This design was run with a modified .lib file in place of the original IHP SG13G2 PDK's. Gate delays, capacitances and power were changed (see the excerpt below), so these are not the results of the original IHP SG13G2. The PDK's .lef, .gds and wire RC files are unchanged.

--- config.mk ---
export PLATFORM = ihp-sg13g2
export DESIGN_NAME = prog_loader
export DESIGN_NICKNAME = d
export VERILOG_FILES = /design/src/rtl/prog_loader.sv
export SDC_FILE = /design/constraint.sdc
export NUM_CORES = 1
export LEC_CHECK = 0
export ABC_AREA = 1
export BUFFER_PORTS_ARGS = -buffer_cell sg13g2_buf_2
export CELL_PAD_IN_SITES_DETAIL_PLACEMENT = 0
export CELL_PAD_IN_SITES_GLOBAL_PLACEMENT = 2
export CORE_ASPECT_RATIO = 0.5
export CORE_MARGIN = 22
export CORE_UTILIZATION = 32
export DETAILED_ROUTE_END_ITERATION = 12
export GPL_ROUTABILITY_DRIVEN = 0
export LIB_FILES = /design/modified/sg13g2_stdcell_typ_1p20V_25C.lib
export PLACE_DENSITY_LB_ADDON = 0.1
export SLEW_MARGIN = 20
export SYNTH_ARGS = -nofsm -noshare
export SYNTH_HDL_FRONTEND = slang
export SYNTH_SLANG_ARGS = --single-unit
export TNS_END_PERCENT = 5
--- constraint.sdc ---
create_clock -name clk -period 0.8 [get_ports clk]
set_input_delay 0.04 -clock clk [delete_from_list [all_inputs] [get_ports clk]]
set_output_delay 0.04 -clock clk [all_outputs]
set_load 0.1 [all_outputs]
--- src/rtl/prog_loader.sv ---
// prog_loader: byte-stream program loader; header {hi,lo}=N, then N 16-bit words written to program memory.
// Ports: clk, reset (async low), start, in_data/in_valid/in_ready, we_mem/addr_mem/data_mem, cpu_run, busy, err_len, illegal, words_loaded.
module prog_loader (
  input  logic        clk,
  input  logic        reset,
  input  logic        start,
  input  logic [7:0]  in_data,
  input  logic        in_valid,
  output logic        in_ready,
  output logic        we_mem,
  output logic [9:0]  addr_mem,
  output logic [15:0] data_mem,
  output logic        cpu_run,
  output logic        busy,
  output logic        err_len,
  output logic        illegal,
  output logic [10:0] words_loaded
);

  typedef enum logic [2:0] {
    IDLE, HDR_HI, HDR_LO, W_HI,
    W_LO, WRITE, DONE, ERR
  } state_t;

  state_t      state;
  state_t      nxt;
  logic [7:0]  hdr_hi;
  logic [10:0] n_words;
  logic [15:0] hdr;
  logic        hdr_bad;
  logic [5:0]  op;
  logic        op_ok;
  logic        last;

  assign hdr     = {hdr_hi, in_data};
  assign hdr_bad = (hdr == 16'd0) || (hdr > 16'd1024);
  assign op      = data_mem[15:10];
  assign last    = (words_loaded + 11'd1) == n_words;

  always_comb begin
    op_ok = 1'b0;
    unique case (1'b1)
      op[5]:                      op_ok = 1'b1;
      (op[5:2] == 4'b0000):       op_ok = 1'b1;
      (op >= 6'd8 && op <= 6'd10): op_ok = 1'b1;
      default:                    op_ok = 1'b0;
    endcase
  end

  always_ff @(posedge clk or negedge reset) begin
    if (!reset) state <= IDLE;
    else        state <= nxt;
  end

  always_comb begin
    nxt      = state;
    in_ready = 1'b0;
    busy     = 1'b1;
    we_mem   = 1'b0;
    cpu_run  = 1'b0;
    unique case (state)
      IDLE, ERR: begin
        busy = 1'b0;
        if (start) nxt = HDR_HI;
      end
      DONE: begin
        busy    = 1'b0;
        cpu_run = 1'b1;
        if (start) nxt = HDR_HI;
      end
      HDR_HI: begin
        in_ready = 1'b1;
        if (in_valid) nxt = HDR_LO;
      end
      HDR_LO: begin
        in_ready = 1'b1;
        if (in_valid) nxt = hdr_bad ? ERR : W_HI;
      end
      W_HI: begin
        in_ready = 1'b1;
        if (in_valid) nxt = W_LO;
      end
      W_LO: begin
        in_ready = 1'b1;
        if (in_valid) nxt = WRITE;
      end
      WRITE: begin
        we_mem = 1'b1;
        nxt    = last ? DONE : W_HI;
      end
      default: nxt = IDLE;
    endcase
  end

  always_ff @(posedge clk or negedge reset) begin
    if (!reset) begin
      hdr_hi       <= '0;
      n_words      <= '0;
      addr_mem     <= '0;
      data_mem     <= '0;
      err_len      <= 1'b0;
      illegal      <= 1'b0;
      words_loaded <= '0;
    end else begin
      unique case (state)
        IDLE, DONE, ERR: begin
          if (start) begin
            err_len      <= 1'b0;
            illegal      <= 1'b0;
            words_loaded <= '0;
            addr_mem     <= '0;
          end
        end
        HDR_HI: if (in_valid) hdr_hi <= in_data;
        HDR_LO: begin
          if (in_valid) begin
            if (hdr_bad) err_len <= 1'b1;
            else         n_words <= hdr[10:0];
          end
        end
        W_HI: if (in_valid) data_mem[15:8] <= in_data;
        W_LO: if (in_valid) data_mem[7:0] <= in_data;
        WRITE: begin
          addr_mem     <= addr_mem + 10'd1;
          words_loaded <= words_loaded + 11'd1;
          if (!op_ok) illegal <= 1'b1;
        end
        default: ;
      endcase
    end
  end

endmodule
--- ihp-sg13g2_excerpts/config.mk ---
# From ihp-sg13g2/config.mk (excerpt)
# A value set with ?= is a default, which the design's own settings replace.
export DONT_USE_CELLS += \
sg13g2_lgcp_1 \
sg13g2_sighold \
sg13g2_slgcp_1 \
sg13g2_dfrbp_2
export IO_PLACER_V ?= Metal2
export IO_PLACER_H ?= Metal3
export CORE_MARGIN ?= 17.5
export PLACE_DENSITY ?= 0.65
export MIN_ROUTING_LAYER    ?= Metal2
export MAX_ROUTING_LAYER    ?= Metal5
--- ihp-sg13g2_excerpts/tech.lef ---
# From ihp-sg13g2/lef/sg13g2_tech.lef (excerpt)
LAYER Metal2
  TYPE ROUTING ;
  DIRECTION VERTICAL ;
  PITCH 0.48 ;
  WIDTH 0.20 ;
END Metal2
LAYER Metal3
  TYPE ROUTING ;
  DIRECTION HORIZONTAL ;
  PITCH 0.42 ;
  WIDTH 0.20 ;
END Metal3
LAYER Metal4
  TYPE ROUTING ;
  DIRECTION VERTICAL ;
  PITCH 0.48 ;
  WIDTH 0.20 ;
END Metal4
LAYER Metal5
  TYPE ROUTING ;
  DIRECTION HORIZONTAL ;
  PITCH 0.42 ;
  WIDTH 0.20 ;
END Metal5
# From ihp-sg13g2/lef/sg13g2_stdcell.lef (excerpt)
SITE CoreSite
  CLASS CORE ;
  SIZE 0.48 BY 3.78 ;
END CoreSite
--- ihp-sg13g2_excerpts/setRC.tcl ---
# From ihp-sg13g2/setRC.tcl (excerpt)
# kohm/um and pF/um, for estimates until the routed wires are extracted.
set_layer_rc -layer Metal2 -resistance 2.53519E-03 -capacitance 1.69121E-04
set_layer_rc -layer Metal3 -resistance 1.54329E-03 -capacitance 1.82832E-04
set_layer_rc -layer Metal4 -resistance 6.31424E-04 -capacitance 1.66454E-04
set_layer_rc -layer Metal5 -resistance 6.84051E-04 -capacitance 8.57431E-05
set_wire_rc -signal -resistance 2.07259E-03 -capacitance 1.73072E-04
set_wire_rc -clock -resistance 2.48603E-03 -capacitance 1.44812E-04
--- ihp-sg13g2_excerpts/modified/cells.lib ---
/* modified .lib (not the original values) */
/* An excerpt, not the whole library; the values are the modified ones that the flow read. Cells:
   for some kinds of gate, the type with the most instances after synthesis (run 1). Some cells of
   the worst setup path after synthesis (run 1) are included. Some of that path's arcs have their
   delay table, with only the index points near the path's slews and loads. Further tables are
   examples, with their first few index points only. Everything else is left out. */
/* /design/modified/sg13g2_stdcell_typ_1p20V_25C.lib (modified) */
library (sg13g2_stdcell_typ_1p20V_25C) {
  delay_model : table_lookup;
  capacitive_load_unit (1,pf);
  leakage_power_unit : "1pW";
  time_unit : "1ns";
  voltage_unit : "1V";
  nom_voltage : 1.2;
  power_lut_template (POWER_7x7ds1) {
    variable_1 : input_transition_time;
    variable_2 : total_output_net_capacitance;
  }
  lu_table_template (TIMING_DELAY_7x7ds1) {
    variable_1 : input_net_transition;
    variable_2 : total_output_net_capacitance;
  }
  power_lut_template (passive_POWER_7x1ds1) {
    variable_1 : input_transition_time;
  }
  cell (sg13g2_a21oi_1) {
    area : 9.072;
    cell_leakage_power : 46.9356;
    pin (Y) {
      direction : "output";
      function : "!((A1*A2)+B1)";
      timing () {
        related_pin : "A1";
        timing_sense : negative_unate;
        timing_type : combinational;
        cell_rise (TIMING_DELAY_7x7ds1) {
          index_1 ("0.0186, 0.0966, 0.174");
          index_2 ("0.001, 0.0234, 0.039");
          values ( \
            "0.0483175, 0.184064, 0.276798", \
            "0.0748272, 0.217497, 0.310668", \
            "0.0893387, 0.245606, 0.339962" \
          );
        }
      }
    }
    pin (A1) {
      direction : "input";
      capacitance : 0.00210974;
    }
    pin (A2) {
      direction : "input";
      capacitance : 0.00213464;
    }
    pin (B1) {
      direction : "input";
      capacitance : 0.0020148;
    }
  }
  cell (sg13g2_buf_1) {
    area : 7.2576;
    cell_leakage_power : 62.8807;
    pin (X) {
      direction : "output";
      function : "A";
      timing () {
        related_pin : "A";
        timing_sense : positive_unate;
        timing_type : combinational;
        cell_rise (TIMING_DELAY_7x7ds1) {
          index_1 ("0.0186, 0.0966");
          index_2 ("0.001, 0.0234");
          values ( \
            "0.0387667, 0.0899457", \
            "0.06472, 0.116398" \
          );
        }
      }
    }
    pin (A) {
      direction : "input";
      capacitance : 0.00228602;
    }
  }
  cell (sg13g2_dfrbpq_1) {
    area : 48.9888;
    cell_leakage_power : 214.417;
    pin (Q) {
      direction : "output";
      function : "IQ";
      timing () {
        related_pin : "CLK";
        timing_sense : non_unate;
        timing_type : rising_edge;
        cell_rise (TIMING_DELAY_7x7ds1) {
          index_1 ("0.0186, 0.0966, 0.174");
          index_2 ("0.108, 0.18, 0.3");
          values ( \
            "0.40153, 0.576806, 0.868798", \
            "0.434955, 0.610342, 0.902906", \
            "0.457385, 0.632703, 0.92649" \
          );
        }
      }
    }
    pin (CLK) {
      direction : "input";
      capacitance : 0.00213265;
      internal_power () {
        rise_power (passive_POWER_7x1ds1) {
          index_1 ("0.0186, 0.0966");
          values ( \
            "0.0143608, 0.0138587" \
          );
        }
      }
    }
    pin (D) {
      direction : "input";
      capacitance : 0.00109311;
    }
    pin (RESET_B) {
      direction : "input";
      capacitance : 0.00391673;
    }
    ff (IQ,IQN) {
      clear : "RESET_B'";
      clocked_on : "CLK";
      next_state : "D";
    }
  }
  cell (sg13g2_inv_1) {
    area : 5.4432;
    cell_leakage_power : 36.5419;
    pin (Y) {
      direction : "output";
      function : "!(A)";
    }
    pin (A) {
      direction : "input";
      capacitance : 0.00192119;
    }
  }
  cell (sg13g2_inv_2) {
    area : 7.2576;
    pin (Y) {
      direction : "output";
      function : "!(A)";
      timing () {
        related_pin : "A";
        timing_sense : negative_unate;
        timing_type : combinational;
        cell_rise (TIMING_DELAY_7x7ds1) {
          index_1 ("0.0186, 0.0966");
          index_2 ("0.001, 0.0468");
          values ( \
            "0.0148419, 0.0699707", \
            "0.0279407, 0.105174" \
          );
        }
      }
    }
    pin (A) {
      direction : "input";
      capacitance : 0.00380217;
    }
  }
  cell (sg13g2_nand2_1) {
    area : 7.2576;
    cell_leakage_power : 56.8719;
    pin (Y) {
      direction : "output";
      function : "!(A*B)";
      timing () {
        related_pin : "A";
        timing_sense : negative_unate;
        timing_type : combinational;
        cell_rise (TIMING_DELAY_7x7ds1) {
          index_1 ("0.0186, 0.0966");
          index_2 ("0.001, 0.0234, 0.039");
          values ( \
            "0.013858, 0.0529848, 0.0793586", \
            "0.0266604, 0.0790029, 0.106318" \
          );
        }
      }
      internal_power () {
        related_pin : "B";
        rise_power (POWER_7x7ds1) {
          index_1 ("0.0186, 0.0966");
          index_2 ("0.001, 0.0234");
          values ( \
            "0.0025895, 0.00278536", \
            "0.00238699, 0.00260465" \
          );
        }
      }
    }
    pin (A) {
      direction : "input";
      capacitance : 0.00207787;
    }
    pin (B) {
      direction : "input";
      capacitance : 0.00214425;
    }
  }
  cell (sg13g2_nand3_1) {
    area : 9.072;
    pin (Y) {
      direction : "output";
      function : "!(A*B*C)";
      timing () {
        related_pin : "A";
        timing_sense : negative_unate;
        timing_type : combinational;
        cell_fall (TIMING_DELAY_7x7ds1) {
          index_1 ("0.0186, 0.0966, 0.174, 0.3294, 0.6408, 1.263");
          index_2 ("0.001, 0.0234");
          values ( \
            "0.0267971, 0.109948", \
            "0.0423466, 0.132419", \
            "0.0522363, 0.153921", \
            "0.0659691, 0.189836", \
            "0.0859173, 0.24503", \
            "0.114464, 0.324467" \
          );
        }
      }
    }
    pin (A) {
      direction : "input";
      capacitance : 0.00207343;
    }
    pin (B) {
      direction : "input";
      capacitance : 0.00216683;
    }
    pin (C) {
      direction : "input";
      capacitance : 0.002145;
    }
  }
  cell (sg13g2_nor2_1) {
    area : 7.2576;
    cell_leakage_power : 43.1202;
    pin (Y) {
      direction : "output";
      function : "!(A+B)";
      timing () {
        related_pin : "B";
        timing_sense : negative_unate;
        timing_type : combinational;
        cell_rise (TIMING_DELAY_7x7ds1) {
          index_1 ("0.0966, 0.174");
          index_2 ("0.001, 0.0234");
          values ( \
            "0.0373237, 0.13004", \
            "0.0452315, 0.151327" \
          );
        }
      }
    }
    pin (A) {
      direction : "input";
      capacitance : 0.00282783;
    }
    pin (B) {
      direction : "input";
      capacitance : 0.00271473;
    }
  }
  cell (sg13g2_nor3_2) {
    area : 16.3296;
    pin (Y) {
      direction : "output";
      function : "!(A+B+C)";
      timing () {
        related_pin : "C";
        timing_sense : negative_unate;
        timing_type : combinational;
        cell_rise (TIMING_DELAY_7x7ds1) {
          index_1 ("0.0966, 0.174");
          index_2 ("0.001, 0.0468, 0.078");
          values ( \
            "0.0444975, 0.181017, 0.269305", \
            "0.0536263, 0.200607, 0.288858" \
          );
        }
      }
    }
    pin (A) {
      direction : "input";
      capacitance : 0.00535651;
    }
    pin (B) {
      direction : "input";
      capacitance : 0.00534917;
    }
    pin (C) {
      direction : "input";
      capacitance : 0.00518182;
    }
  }
  cell (sg13g2_o21ai_1) {
    area : 9.072;
    cell_leakage_power : 69.652;
    pin (Y) {
      direction : "output";
      function : "!((A1+A2)*B1)";
      timing () {
        related_pin : "A1";
        timing_sense : negative_unate;
        timing_type : combinational;
        cell_rise (TIMING_DELAY_7x7ds1) {
          index_1 ("0.0186, 0.0966");
          index_2 ("0.001, 0.0234, 0.039");
          values ( \
            "0.051468, 0.172193, 0.254858", \
            "0.0734182, 0.197145, 0.280027" \
          );
        }
      }
      internal_power () {
        related_pin : "B1";
        rise_power (POWER_7x7ds1) {
          index_1 ("0.0186, 0.0966, 0.174");
          index_2 ("0.001, 0.0234, 0.039");
          values ( \
            "0.00236481, 0.00308194, 0.00307129", \
            "0.00215065, 0.00275236, 0.00280677", \
            "0.0023577, 0.00255036, 0.00274077" \
          );
        }
      }
    }
    pin (A1) {
      direction : "input";
      capacitance : 0.00273096;
    }
    pin (A2) {
      direction : "input";
      capacitance : 0.00270589;
    }
    pin (B1) {
      direction : "input";
      capacitance : 0.0025998;
    }
  }
}
Results with the modified .lib:
# [Yosys cells after proc, flatten, opt, wreduce, memory -nomap -nowiden]
# Index checks and enable logic that the tools add are counted.
[totals] reg_bits=61 output_inout_bits=43 inputBits=12
[op_classes] n_mux=23 add_sub_neg=2 order_cmp=3 bitwise_logic=1 n_reduce_logical=18 n_eq_ne=15
[ops] cell="$pmux 11 s2" count=1
[ops] cell="$mux 3" count=7
[ops] cell="$pmux 10 s2" count=1
[ops] cell="$pmux 3 s6" count=1
[ops] cell="$gt 16x11->1 const B" count=1
[ops] cell="$logic_not 16->1" count=1
[ops] cell="$eq 3x3->1 const B" count=4
[ops] cell="$ne 2x2->1 const B" count=6
[ops] cell="$add 11x1->11 const B" count=1
[ops] cell="$eq 11x11->1" count=1
[ops] cell="$mux 11" count=1
[ops] cell="$add 10x1->10 const B" count=1
[ops] cell="$mux 10" count=1
[ops] cell="$mux 1" count=9
[ops] cell="$reduce_and 2->1" count=4
[ops] cell="$eq 3x2->1 const B" count=2
[ops] cell="$ge 6x4->1 const B" count=1
[ops] cell="$le 6x4->1 const B" count=1
[ops] cell="$reduce_and 3->1" count=2
[ops] cell="$reduce_or 3->1" count=2
[ops] cell="$reduce_and 5->1" count=1
[ops] cell="$logic_not 4->1" count=1
[ops] cell="$pmux 1 s2" count=2
[ops] cell="$reduce_and 4->1" count=1
[ops] cell="8 further kinds" count=9

# [Longest topological paths before layout]
# Gate-level depths: netlist (run 1).
[depth] ltp_word=6 mapped_depth=16 mapped_depth_nobuf=16

# [Worst setup path before layout (run 1)]
# OpenSTA, ideal clock, no wires.
[synth_path] kind="reg-to-reg" start="reg words_loaded[0]" end="reg state[2]" required_time_ps=702 synth_period_minus_slack_ps=1023 slack_ps=-223 path_stages_with_launch=13 n_path_buf=0 setup_ps=98 t_arrival_ps=924 cell_sequence="dfrbpq_1 -> nand3_1 -> nor3_2 -> nand4_1 -> nor2_1 -> nand3_1 -> nand2_2 -> nand2_2 -> nand2_2 -> nand3_1 -> nand2_1 -> nand2_2 -> inv_2"
[synth_via] elab_chain_cells=4
[synth_rtl] element="start, declared" line_no="17" rtl="output logic [10:0] words_loaded"
[synth_rtl] element="start signal, assigned" line_no="125" rtl="words_loaded <= words_loaded + 11'd1;"
[synth_rtl] element="$add 11x1->11" line_no="38" rtl="assign last = (words_loaded + 11'd1) == n_words;"
[synth_rtl] element="$eq 11x11->1" line_no="38"
[synth_rtl] element="$mux 3" line_no="89" rtl="nxt = last ? DONE : W_HI;"
[synth_rtl] element="$pmux 3 s6" line_no="61" rtl="unique case (state)"
[synth_rtl] element="end signal, assigned" line_no="52" rtl="else state <= nxt;"
[synth_rtl] element="end, declared" line_no="25" rtl="state_t state;"
# No other way between the ends.
# A chain may end at the register's enable or synchronous reset.

# [Final worst setup path (run 1)]
# Ends and elaborated chain as after synthesis.

# [Use of the excerpt's cells after synthesis (run 1)]
[synth_cell_usage] cell_type="nand2_1" count=113 area_um2=820.1
[synth_cell_usage] cell_type="dfrbpq_1" count=61 area_um2=2988.3
[synth_cell_usage] cell_type="o21ai_1" count=58 area_um2=526.2
[synth_cell_usage] cell_type="inv_1" count=42 area_um2=228.6
[synth_cell_usage] cell_type="nand3_1" count=27 area_um2=244.9
[synth_cell_usage] cell_type="nor2_1" count=11 area_um2=79.8
[synth_cell_usage] cell_type="buf_1" count=7 area_um2=50.8
[synth_cell_usage] cell_type="a21oi_1" count=5 area_um2=45.4
[synth_cell_usage] cell_type="inv_2" count=4 area_um2=29.0
[synth_cell_usage] cell_type="nor3_2" count=1 area_um2=16.3
[synth_cell_usage] cell_type="types not in the excerpt (14)" count=47 area_um2=511.7
[synth_cell_usage] cell_type="total" count=376 area_um2=5541.2

# [Slew, load and delay along the worst setup path after synthesis (run 1)]
# OpenSTA, ideal clock, no wires.
[synth_path_start] kind="reg-to-reg" launch_clock_arrival_ns=0.0000
[synth_path_arcs] cell_type="dfrbpq_1" arc="CLK to Q" edge_in_out="rise to rise" input_slew_ns=0.0000 fanout=6 load_cap_pF=0.1125 arc_delay_ns=0.4045 out_arrival_ns=0.4045
[synth_path_arcs] cell_type="nand3_1" arc="A to Y" edge_in_out="rise to fall" input_slew_ns=0.4051 fanout=4 load_cap_pF=0.0112 arc_delay_ns=0.1309 out_arrival_ns=0.5354
[synth_path_arcs] cell_type="nor3_2" arc="C to Y" edge_in_out="fall to rise" input_slew_ns=0.1067 fanout=2 load_cap_pF=0.0042 arc_delay_ns=0.0553 out_arrival_ns=0.5907
[synth_path_arcs] cell_type="nand4_1" arc="A to Y" edge_in_out="rise to fall" input_slew_ns=0.0490 fanout=4 load_cap_pF=0.0088 arc_delay_ns=0.0799 out_arrival_ns=0.6706
[synth_path_arcs] cell_type="nor2_1" arc="B to Y" edge_in_out="fall to rise" input_slew_ns=0.1080 fanout=1 load_cap_pF=0.0021 arc_delay_ns=0.0431 out_arrival_ns=0.7137
[synth_path_arcs] cell_type="nand3_1" arc="A to Y" edge_in_out="rise to fall" input_slew_ns=0.0346 fanout=2 load_cap_pF=0.0060 arc_delay_ns=0.0489 out_arrival_ns=0.7626
[synth_path_arcs] cell_type="nand2_2" arc="A to Y" edge_in_out="fall to rise" input_slew_ns=0.0738 fanout=2 load_cap_pF=0.0070 arc_delay_ns=0.0271 out_arrival_ns=0.7897
[synth_path_arcs] cell_type="nand2_2" arc="A to Y" edge_in_out="rise to fall" input_slew_ns=0.0214 fanout=1 load_cap_pF=0.0040 arc_delay_ns=0.0214 out_arrival_ns=0.8111
[synth_path_arcs] cell_type="nand2_2" arc="A to Y" edge_in_out="fall to rise" input_slew_ns=0.0155 fanout=1 load_cap_pF=0.0022 arc_delay_ns=0.0131 out_arrival_ns=0.8242
[synth_path_arcs] cell_type="nand3_1" arc="B to Y" edge_in_out="rise to fall" input_slew_ns=0.0134 fanout=2 load_cap_pF=0.0041 arc_delay_ns=0.0428 out_arrival_ns=0.8670
[synth_path_arcs] cell_type="nand2_1" arc="A to Y" edge_in_out="fall to rise" input_slew_ns=0.0356 fanout=1 load_cap_pF=0.0041 arc_delay_ns=0.0224 out_arrival_ns=0.8894
[synth_path_arcs] cell_type="nand2_2" arc="A to Y" edge_in_out="rise to fall" input_slew_ns=0.0184 fanout=1 load_cap_pF=0.0037 arc_delay_ns=0.0206 out_arrival_ns=0.9100
[synth_path_arcs] cell_type="inv_2" arc="A to Y" edge_in_out="fall to rise" input_slew_ns=0.0147 fanout=1 load_cap_pF=0.0011 arc_delay_ns=0.0143 out_arrival_ns=0.9243
[synth_capture] t_arrival_ns=0.9243 required_time_ns=0.7017 slack_ns=-0.2226

Results with the modified .lib:
==> run metrics, run 1 <==
share of cells above drive strength 1=a little over a quarter; slowest CP cell=dfrbpq_2; pre-CTS setup slack=-0.06140 ns; Synth cell types=24; Initial Util=between 30% and 40%; WHS Endpoint=err_len$_DFFE_PN0P_; Final min period=~0.85 ns; Layout Nets=between 500 and 600; data required time at the worst endpoint=a little over 0.9 ns; CTS tree=built; via count=2924; CP max stage delay=0.17 ns; Antenna Nets Post-Route=0; Arrival @ worst endpoint=around 0.97 ns; grt ovf=0; n_diodes=0; startpoint types=flop; Total Die Area=roughly 0.032 sq mm; critical path cell sequence=nand3_1 -> buf_1 -> buf_1 -> nand3_1 -> nand2_1 -> nor2_1 -> nand2_1 -> nor2_2 -> nand2_2 -> nor2_2 -> nand2_2 -> nor2b_2 -> nand3_1 -> nand2_1 -> nand2_2 -> inv_2; wire length per cell=between 20 and 25 um; Worst Path Max Fanout=4; Final Hold Fails=0; Comb pwr share=about a third; Worst-path clk slew=~0.020 ns; Tot GR Track Use=between 5 and 6%; CP delay by family, top=simple AND/OR/NAND/NOR gates; Ys Warns=1; MaxCap Viol Count=0; setup_tns=-0.1156 ns; Setup-failing EPs final=6; most frequent cells after synthesis=nand2_1, dfrbpq_1, o21ai_1, inv_1, nand3_1; IR drop worst, VDD=~33000 uV; # Taps=0; HP Class=in -> reg; Fill cells=a little over 1000; root buffer cell=buf_8; clk buf depth=2; R2R setup slack=-0.05 ns; DRC viols=0; sequential-to-total area share from yosys stat=53.93%; Worst setup EP type=flop; Syn Nets=roughly 390; worst skew pair latency=0.22 ns; Detailed Routing Iterations Pass 1=4; Reg2Reg Depth=16; # IOs=55; sequential share of power=between 40% and 50%; max-fanout violation count=1; # clock sinks=slightly above 60; Final Power=roughly 19 mW; sum of buffers and inverters on the critical path=3; Area after DPL=between 0.006 and 0.007 sq mm; worst hold start=start; NetSw=between 5 and 6 mW; via/cell ratio=between 5 and 6; area occupied by multi-input gates=0.002228 sq mm; hpwl dp=10130 um; Die X=about 230 um; Avg Inst Size Synth=~15 sq um; WL Metal2=between 6000 and 7000 um; cells after synthesis=~380; Primary FF master, synth=dfrbpq_1; first-pass GRT wire length=20250 um; critical path type=reg -> reg; clock network power share=between 20 and 30%; PD cells=around 2400 mW/mm^2; leakage=260.0 nW; status=complete, but fails checks; Design Area, Final=0.007711 sq mm; reg2reg start=words_loaded[0]$_DFFE_PN0P_; area leader, netlist=dfrbpq_1; FF-to-FF End=state[2]$_DFFE_PN0P_; Synth top area share=around 54%; synth top area cells=dfrbpq_1, nand2_1, o21ai_1, nand3_1, inv_1; fmax=1.174 GHz; port bufs=54; fin worst setup slack=-0.05148 ns; max_slew headroom=between 90 and 100%; Sw Ratio=approximately 28%; vias in the first global route=slightly above 3000; failing checks=max-fanout violations, negative setup slack; Routed Metal3 length=6198 um; WHS Path Cells=4; Starting DRT DRC Count=115; Core Region=0.01685 sq mm; Max Slew Vio Count=0; Metal4 routed WL=between 200 and 250 um; initial antenna violation count=0; WL final=between 10000 and 15000 um; fin util=roughly 46%; largest net degree at the start of global routing=17; chip height=approximately 140 um; Worst Tran Pin Value=between 0.15 and 0.2 ns; synthesized flop and latch total=between 60 and 70; H-tree depth=4; Reg area=between 0.003 and 0.004 sq mm; CTS buffer count=17; Power Internal=roughly 13 mW; most frequent cell after synthesis=nand2_1; clk_skew=approximately 0.0036 ns; synthesized cell area=0.005541 sq mm; Rows=24; fin crit share=106.4%; RSZ-0062 raised after global routing=yes; area grow syn2layout=39.16%
per-layer routing:
metal | share of wire (%) | up-vias | GRT usage (%)
Metal5 | 0 | - | 0
Metal2 | 50 | 1313 | 13.07
Metal4 | 1.7 | 0 | 0
Metal1 | - | 1569 | -
Metal3 | 48 | 42 | 10.03
how the worst max path moves through the flow:
| stage | from | endpoint | slack (ns) | cells past startpoint |
|---|---|---|---|---|
| 6_report | words_loaded[0]$_DFFE_PN0P_ | state[2]$_DFFE_PN0P_ | -0.05 | 16 |
| 5_1_grt | words_loaded[0]$_DFFE_PN0P_ | state[2]$_DFFE_PN0P_ | -0.13 | 16 |
| 4_1_cts | words_loaded[0]$_DFFE_PN0P_ | state[2]$_DFFE_PN0P_ | -0.06 | 13 |
| 3_5_place_dp | hdr_hi[3]$_DFFE_PN0P_ | n_words[4]$_DFFE_PN0P_ | -0.06 | 11 |
| 3_3_place_gp | hdr_hi[3]$_DFFE_PN0P_ | n_words[2]$_DFFE_PN0P_ | -0.05 | 11 |
| 2_1_floorplan | state[2]$_DFFE_PN0P_ | state[2]$_DFFE_PN0P_ | -0.11 | 13 |
worst register-to-register path, stage by stage, from the launching register on:
cell and delay (ns):
dfrbpq_2 0.17, nand3_1 0.08, buf_1 0.07, buf_1 0.05, nand3_1 0.02, nand2_1 0.03, nor2_1 0.03, nand2_1 0.03
nor2_2 0.03, nand2_2 0.03, nor2_2 0.03, nand2_2 0.03, nor2b_2 0.02, nand3_1 0.06, nand2_1 0.03, nand2_2 0.02
inv_2 0.02
power by group through the flow:
stage / Combinational (mW) / Clock [mW] / Sequential, mW
6_report: 6.06 / 5.05 / 7.70
5_1_grt: 6.51 / 5.26 / 7.80
4_1_cts: 5.97 / 5.12 / 7.71
3_5_place_dp: 5.69 / 0 / 7.74
3_3_place_gp: 5.65 / 0 / 7.71
2_1_floorplan: 2.21 / 0 / 9.42
per-stage QoR:
step	hold slack, ns	instances
3_3_place_gp	0.1723	492
3_5_place_dp	0.1778	492
6_report	0.01126	538
2_1_floorplan	0.1101	376
5_1_grt	0.009035	538
4_1_cts	0.007071	533
flip-flops by register name, summed over array words and instances (netlist names):
signal        flops
data_mem         16
n_words          11
words_loaded     11
addr_mem         10
hdr_hi            8
state             3
err_len           1
illegal           1
layout by cell type, fill, tap and decap left out, types with 5 or more instances in the layout:
master | synthesis | layout
a21oi_1 | 5 | 5
nor2_2 | 8 | 11
inv_1 | 42 | 51
nand2_2 | 6 | 18
dfrbpq_1 | 61 | 49
inv_4 | 5 | 7
buf_16 | 0 | 17
nand2b_1 | 8 | 7
buf_2 | 2 | 60
inv_2 | 4 | 5
buf_8 | 0 | 7
nand2_1 | 113 | 101
nand3_1 | 27 | 27
buf_1 | 7 | 70
dfrbpq_2 | 0 | 12
nor2_1 | 11 | 8
o21ai_1 | 58 | 58
layout make-up:
type                    instances  area share, %
clock buffers                  20          10.00
clock inverters                12         0.8471
inverters                      51          4.212
multi-input cells             254          28.89
flip-flops and latches         61          39.04
repair buffers                140          17.01
cells by family after synthesis:
kind of cell | synth area share, %
AO/OA/AOI/OAI | 10.58
buffers and inverters | 7.138
flip-flops | 53.93
AND/OR/NAND/NOR | 28.36
repair_timing:
action | 4_1_cts | 5_1_grt
hold endpoints to repair | 6 | 0
setup buffers | 5 | 6
gates resized for setup | 17 | 21
endpoints found under the setup margin | 18 | 46
pin swaps | 7 | 12
hold buffers | 4 | 0
Note: power is estimated with default switching activity, not from simulation.
==> inputs of run 2 (changes only) <==
--- a/config.mk
+++ b/config.mk
@@ -7,15 +7,16 @@
 export LEC_CHECK = 0
 export ABC_AREA = 1
 export BUFFER_PORTS_ARGS = -buffer_cell sg13g2_buf_2
-export CELL_PAD_IN_SITES_DETAIL_PLACEMENT = 0
-export CELL_PAD_IN_SITES_GLOBAL_PLACEMENT = 2
+export CELL_PAD_IN_SITES_DETAIL_PLACEMENT = 1
+export CELL_PAD_IN_SITES_GLOBAL_PLACEMENT = 1
 export CORE_ASPECT_RATIO = 0.5
 export CORE_MARGIN = 22
-export CORE_UTILIZATION = 32
+export CORE_UTILIZATION = 47
 export DETAILED_ROUTE_END_ITERATION = 12
 export GPL_ROUTABILITY_DRIVEN = 0
 export LIB_FILES = /design/modified/sg13g2_stdcell_typ_1p20V_25C.lib
 export PLACE_DENSITY_LB_ADDON = 0.1
+export REMOVE_ABC_BUFFERS = 1
 export SLEW_MARGIN = 20
 export SYNTH_ARGS = -nofsm -noshare
 export SYNTH_HDL_FRONTEND = slang
==> constraint.sdc (replaced) <==
create_clock -name clk -period 1.1 [get_ports clk]
set_input_delay 0.055 -clock clk [delete_from_list [all_inputs] [get_ports clk]]
set_output_delay 0.055 -clock clk [all_outputs]
set_load 0.1 [all_outputs]
Results with the modified .lib:
==> run 2 against run 1 <==
Net effect:
- the flow finishes with violations (max-fanout violations)
- non-clock buffer count is 58 lower
- sequential power decreased by 28%
- critical path type unchanged
- sequential share of layout area grew 3.9 points
- utilization rose by 14 points
==> run metrics, run 2 (synthesized netlist as in run 1, its figures left out) <==
status=complete, but fails checks; failing checks=max-fanout violations; largest net degree at the start of global routing=17; grt ovf=0; H-tree depth=4; most flop-heavy register=data_mem; setup_tns=0 ns; Core Region=~0.012 sq mm; Worst Path Max Fanout=6; chip height=120.8 um; fmax=1.065 GHz; initial antenna violation count=0; clk_skew=0.003319 ns; Final Power=roughly 13 mW; Worst Tran Pin Value=roughly 0.18 ns; wire length per cell=approximately 26 um; root buffer cell=buf_8; Reg area=between 0.002 and 0.003 sq mm; Worst setup EP type=flop; Final Hold Fails=0; hpwl dp=just over 9000 um; share of cells above drive strength 1=between 20% and 30%; Fill cells=780; area occupied by multi-input gates=around 0.0022 sq mm; Initial Util=approximately 48%; Die X=a little under 200 um; Detailed Routing Iterations Pass 1=4; CTS tree=built; Tot GR Track Use=7.308%; # clock sinks=a little over 60; IR drop worst, VDD=roughly 26000 uV; largest registers=data_mem x16, n_words x11, words_loaded x11; most frequent cells in the layout=nand2_1, dfrbpq_1, o21ai_1; area grow syn2layout=25.74%; max-fanout violation count=1; CTS buffer count=17; Total Die Area=between 0.02 and 0.025 sq mm; DRC viols=0; port bufs=54; Max Slew Vio Count=0; Worst-path clk slew=around 0.020 ns; n_diodes=0; Hold Slack=about 0.04 ns; # Taps=0; Final min period=about 0.94 ns; leakage=127.0 nW; critical path type=reg -> reg; RSZ-0062 raised after global routing=no; data required time at the worst endpoint=roughly 1.2 ns; PD cells=approximately 1900 mW/mm^2; Layout Nets=approximately 480; # IOs=55; WL final=12090 um; reg2reg start=words_loaded[0]$_DFFE_PN0P_; Design Area, Final=roughly 0.0070 sq mm; Antenna Nets Post-Route=0; vias in the first global route=2929; via count=about 2800; max reg flops=16; commonest non-fill, non-tap cell in the layout=nand2_1; HP Class=in -> reg; Setup-failing EPs final=0; MaxCap Viol Count=0; worst skew pair latency=0.22 ns; Starting DRT DRC Count=115; Rows=20; post-CTS sizing=0; startpoint types=flop; first-pass GRT wire length=19220 um; worst hold start=in_data[3]; Critical path origin=words_loaded[0]$_DFFE_PN0P_; clk buf depth=2; fin crit share=between 80% and 90%; via/cell ratio=slightly below 6; max_slew headroom=about 93%; Area after DPL=between 0.006 and 0.007 sq mm; Arrival @ worst endpoint=around 1.1 ns
## run 2: cell count changes in the layout (fill, tap and decap cells not counted), moves of 3 or more
| cell | delta |
|---|---|
| dfrbpq_1 | +12 |
| buf_1 | -44 |
| buf_8 | -6 |
| buf_2 | -6 |
| nor2_2 | -3 |
| nand2_2 | -12 |
| dfrbpq_2 | -12 |
| nand2_1 | +12 |
| inv_1 | -9 |
| nor2_1 | +3 |
## run 2: repair_timing
item / CTS / global route
hold buffers: 5 / 0
endpoints found under the hold margin: 17 / 0
setup buffers: 0 / 0
## run 2: through the flow
stage	util [%]	worst slack, ns	std cells
floorplan	-	-0.1105	366
finish	60.19	0.1609	468
global route	60.19	0.07959	468
CTS	60.19	0.1687	468
global placement	52.82	0.2384	443
detailed placement	52.82	0.1927	443
## run 2: final cells by class
| type | count | area share [%] |
|---|---|---|
| Sequential cell | 61 | 42.89 |
| Multi-Input combinational cell | 254 | 30.96 |
| Clock buffer | 20 | 11.07 |
| Timing Repair Buffer | 82 | 10.60 |
| Inverter | 51 | 4.479 |
## run 2: final timing paths
kind	end	slack, ns	cells past startpoint
min in group asynchronous	err_len$_DFFE_PN0P_	0.12	2
worst max register to register	state[2]$_DFFE_PN0P_	0.16	12
worst min-delay path	data_mem[11]$_DFFE_PN0P_	0.04	3
max in group asynchronous	data_mem[3]$_DFFE_PN0P_	0.73	3
worst max-delay path	state[2]$_DFFE_PN0P_	0.16	12
worst min register to register	hdr_hi[6]$_DFFE_PN0P_	0.23	2
## run 2: report_power, final
part	switching (mW)	total, mW	internal (mW)
clock network	0.775	3.57	2.80
logic	2.64	3.77	1.13
registers	0.305	5.58	5.27
total	3.72	12.9	9.21
## run 2: routing by layer
layer   vias to the layer above  GRT usage, %  wire length, um
Metal1                     1443             -                -
Metal2                     1302         18.69             6508
Metal3                       18         11.51             5514
Metal4                        2             0               68
Metal5                        -             0                1
## run 2: critical path, stage by stage, from the launching register on
cell	delay, ns
dfrbpq_1	0.20
nand2_2	0.06
nor2_2	0.05
nand4_1	0.12
nor2_2	0.06
nand4_1	0.10
nand2_1	0.05
nand3_1	0.06
nand2_2	0.02
nand3_1	0.06
nand2_1	0.03
nand2_2	0.02
inv_2	0.02
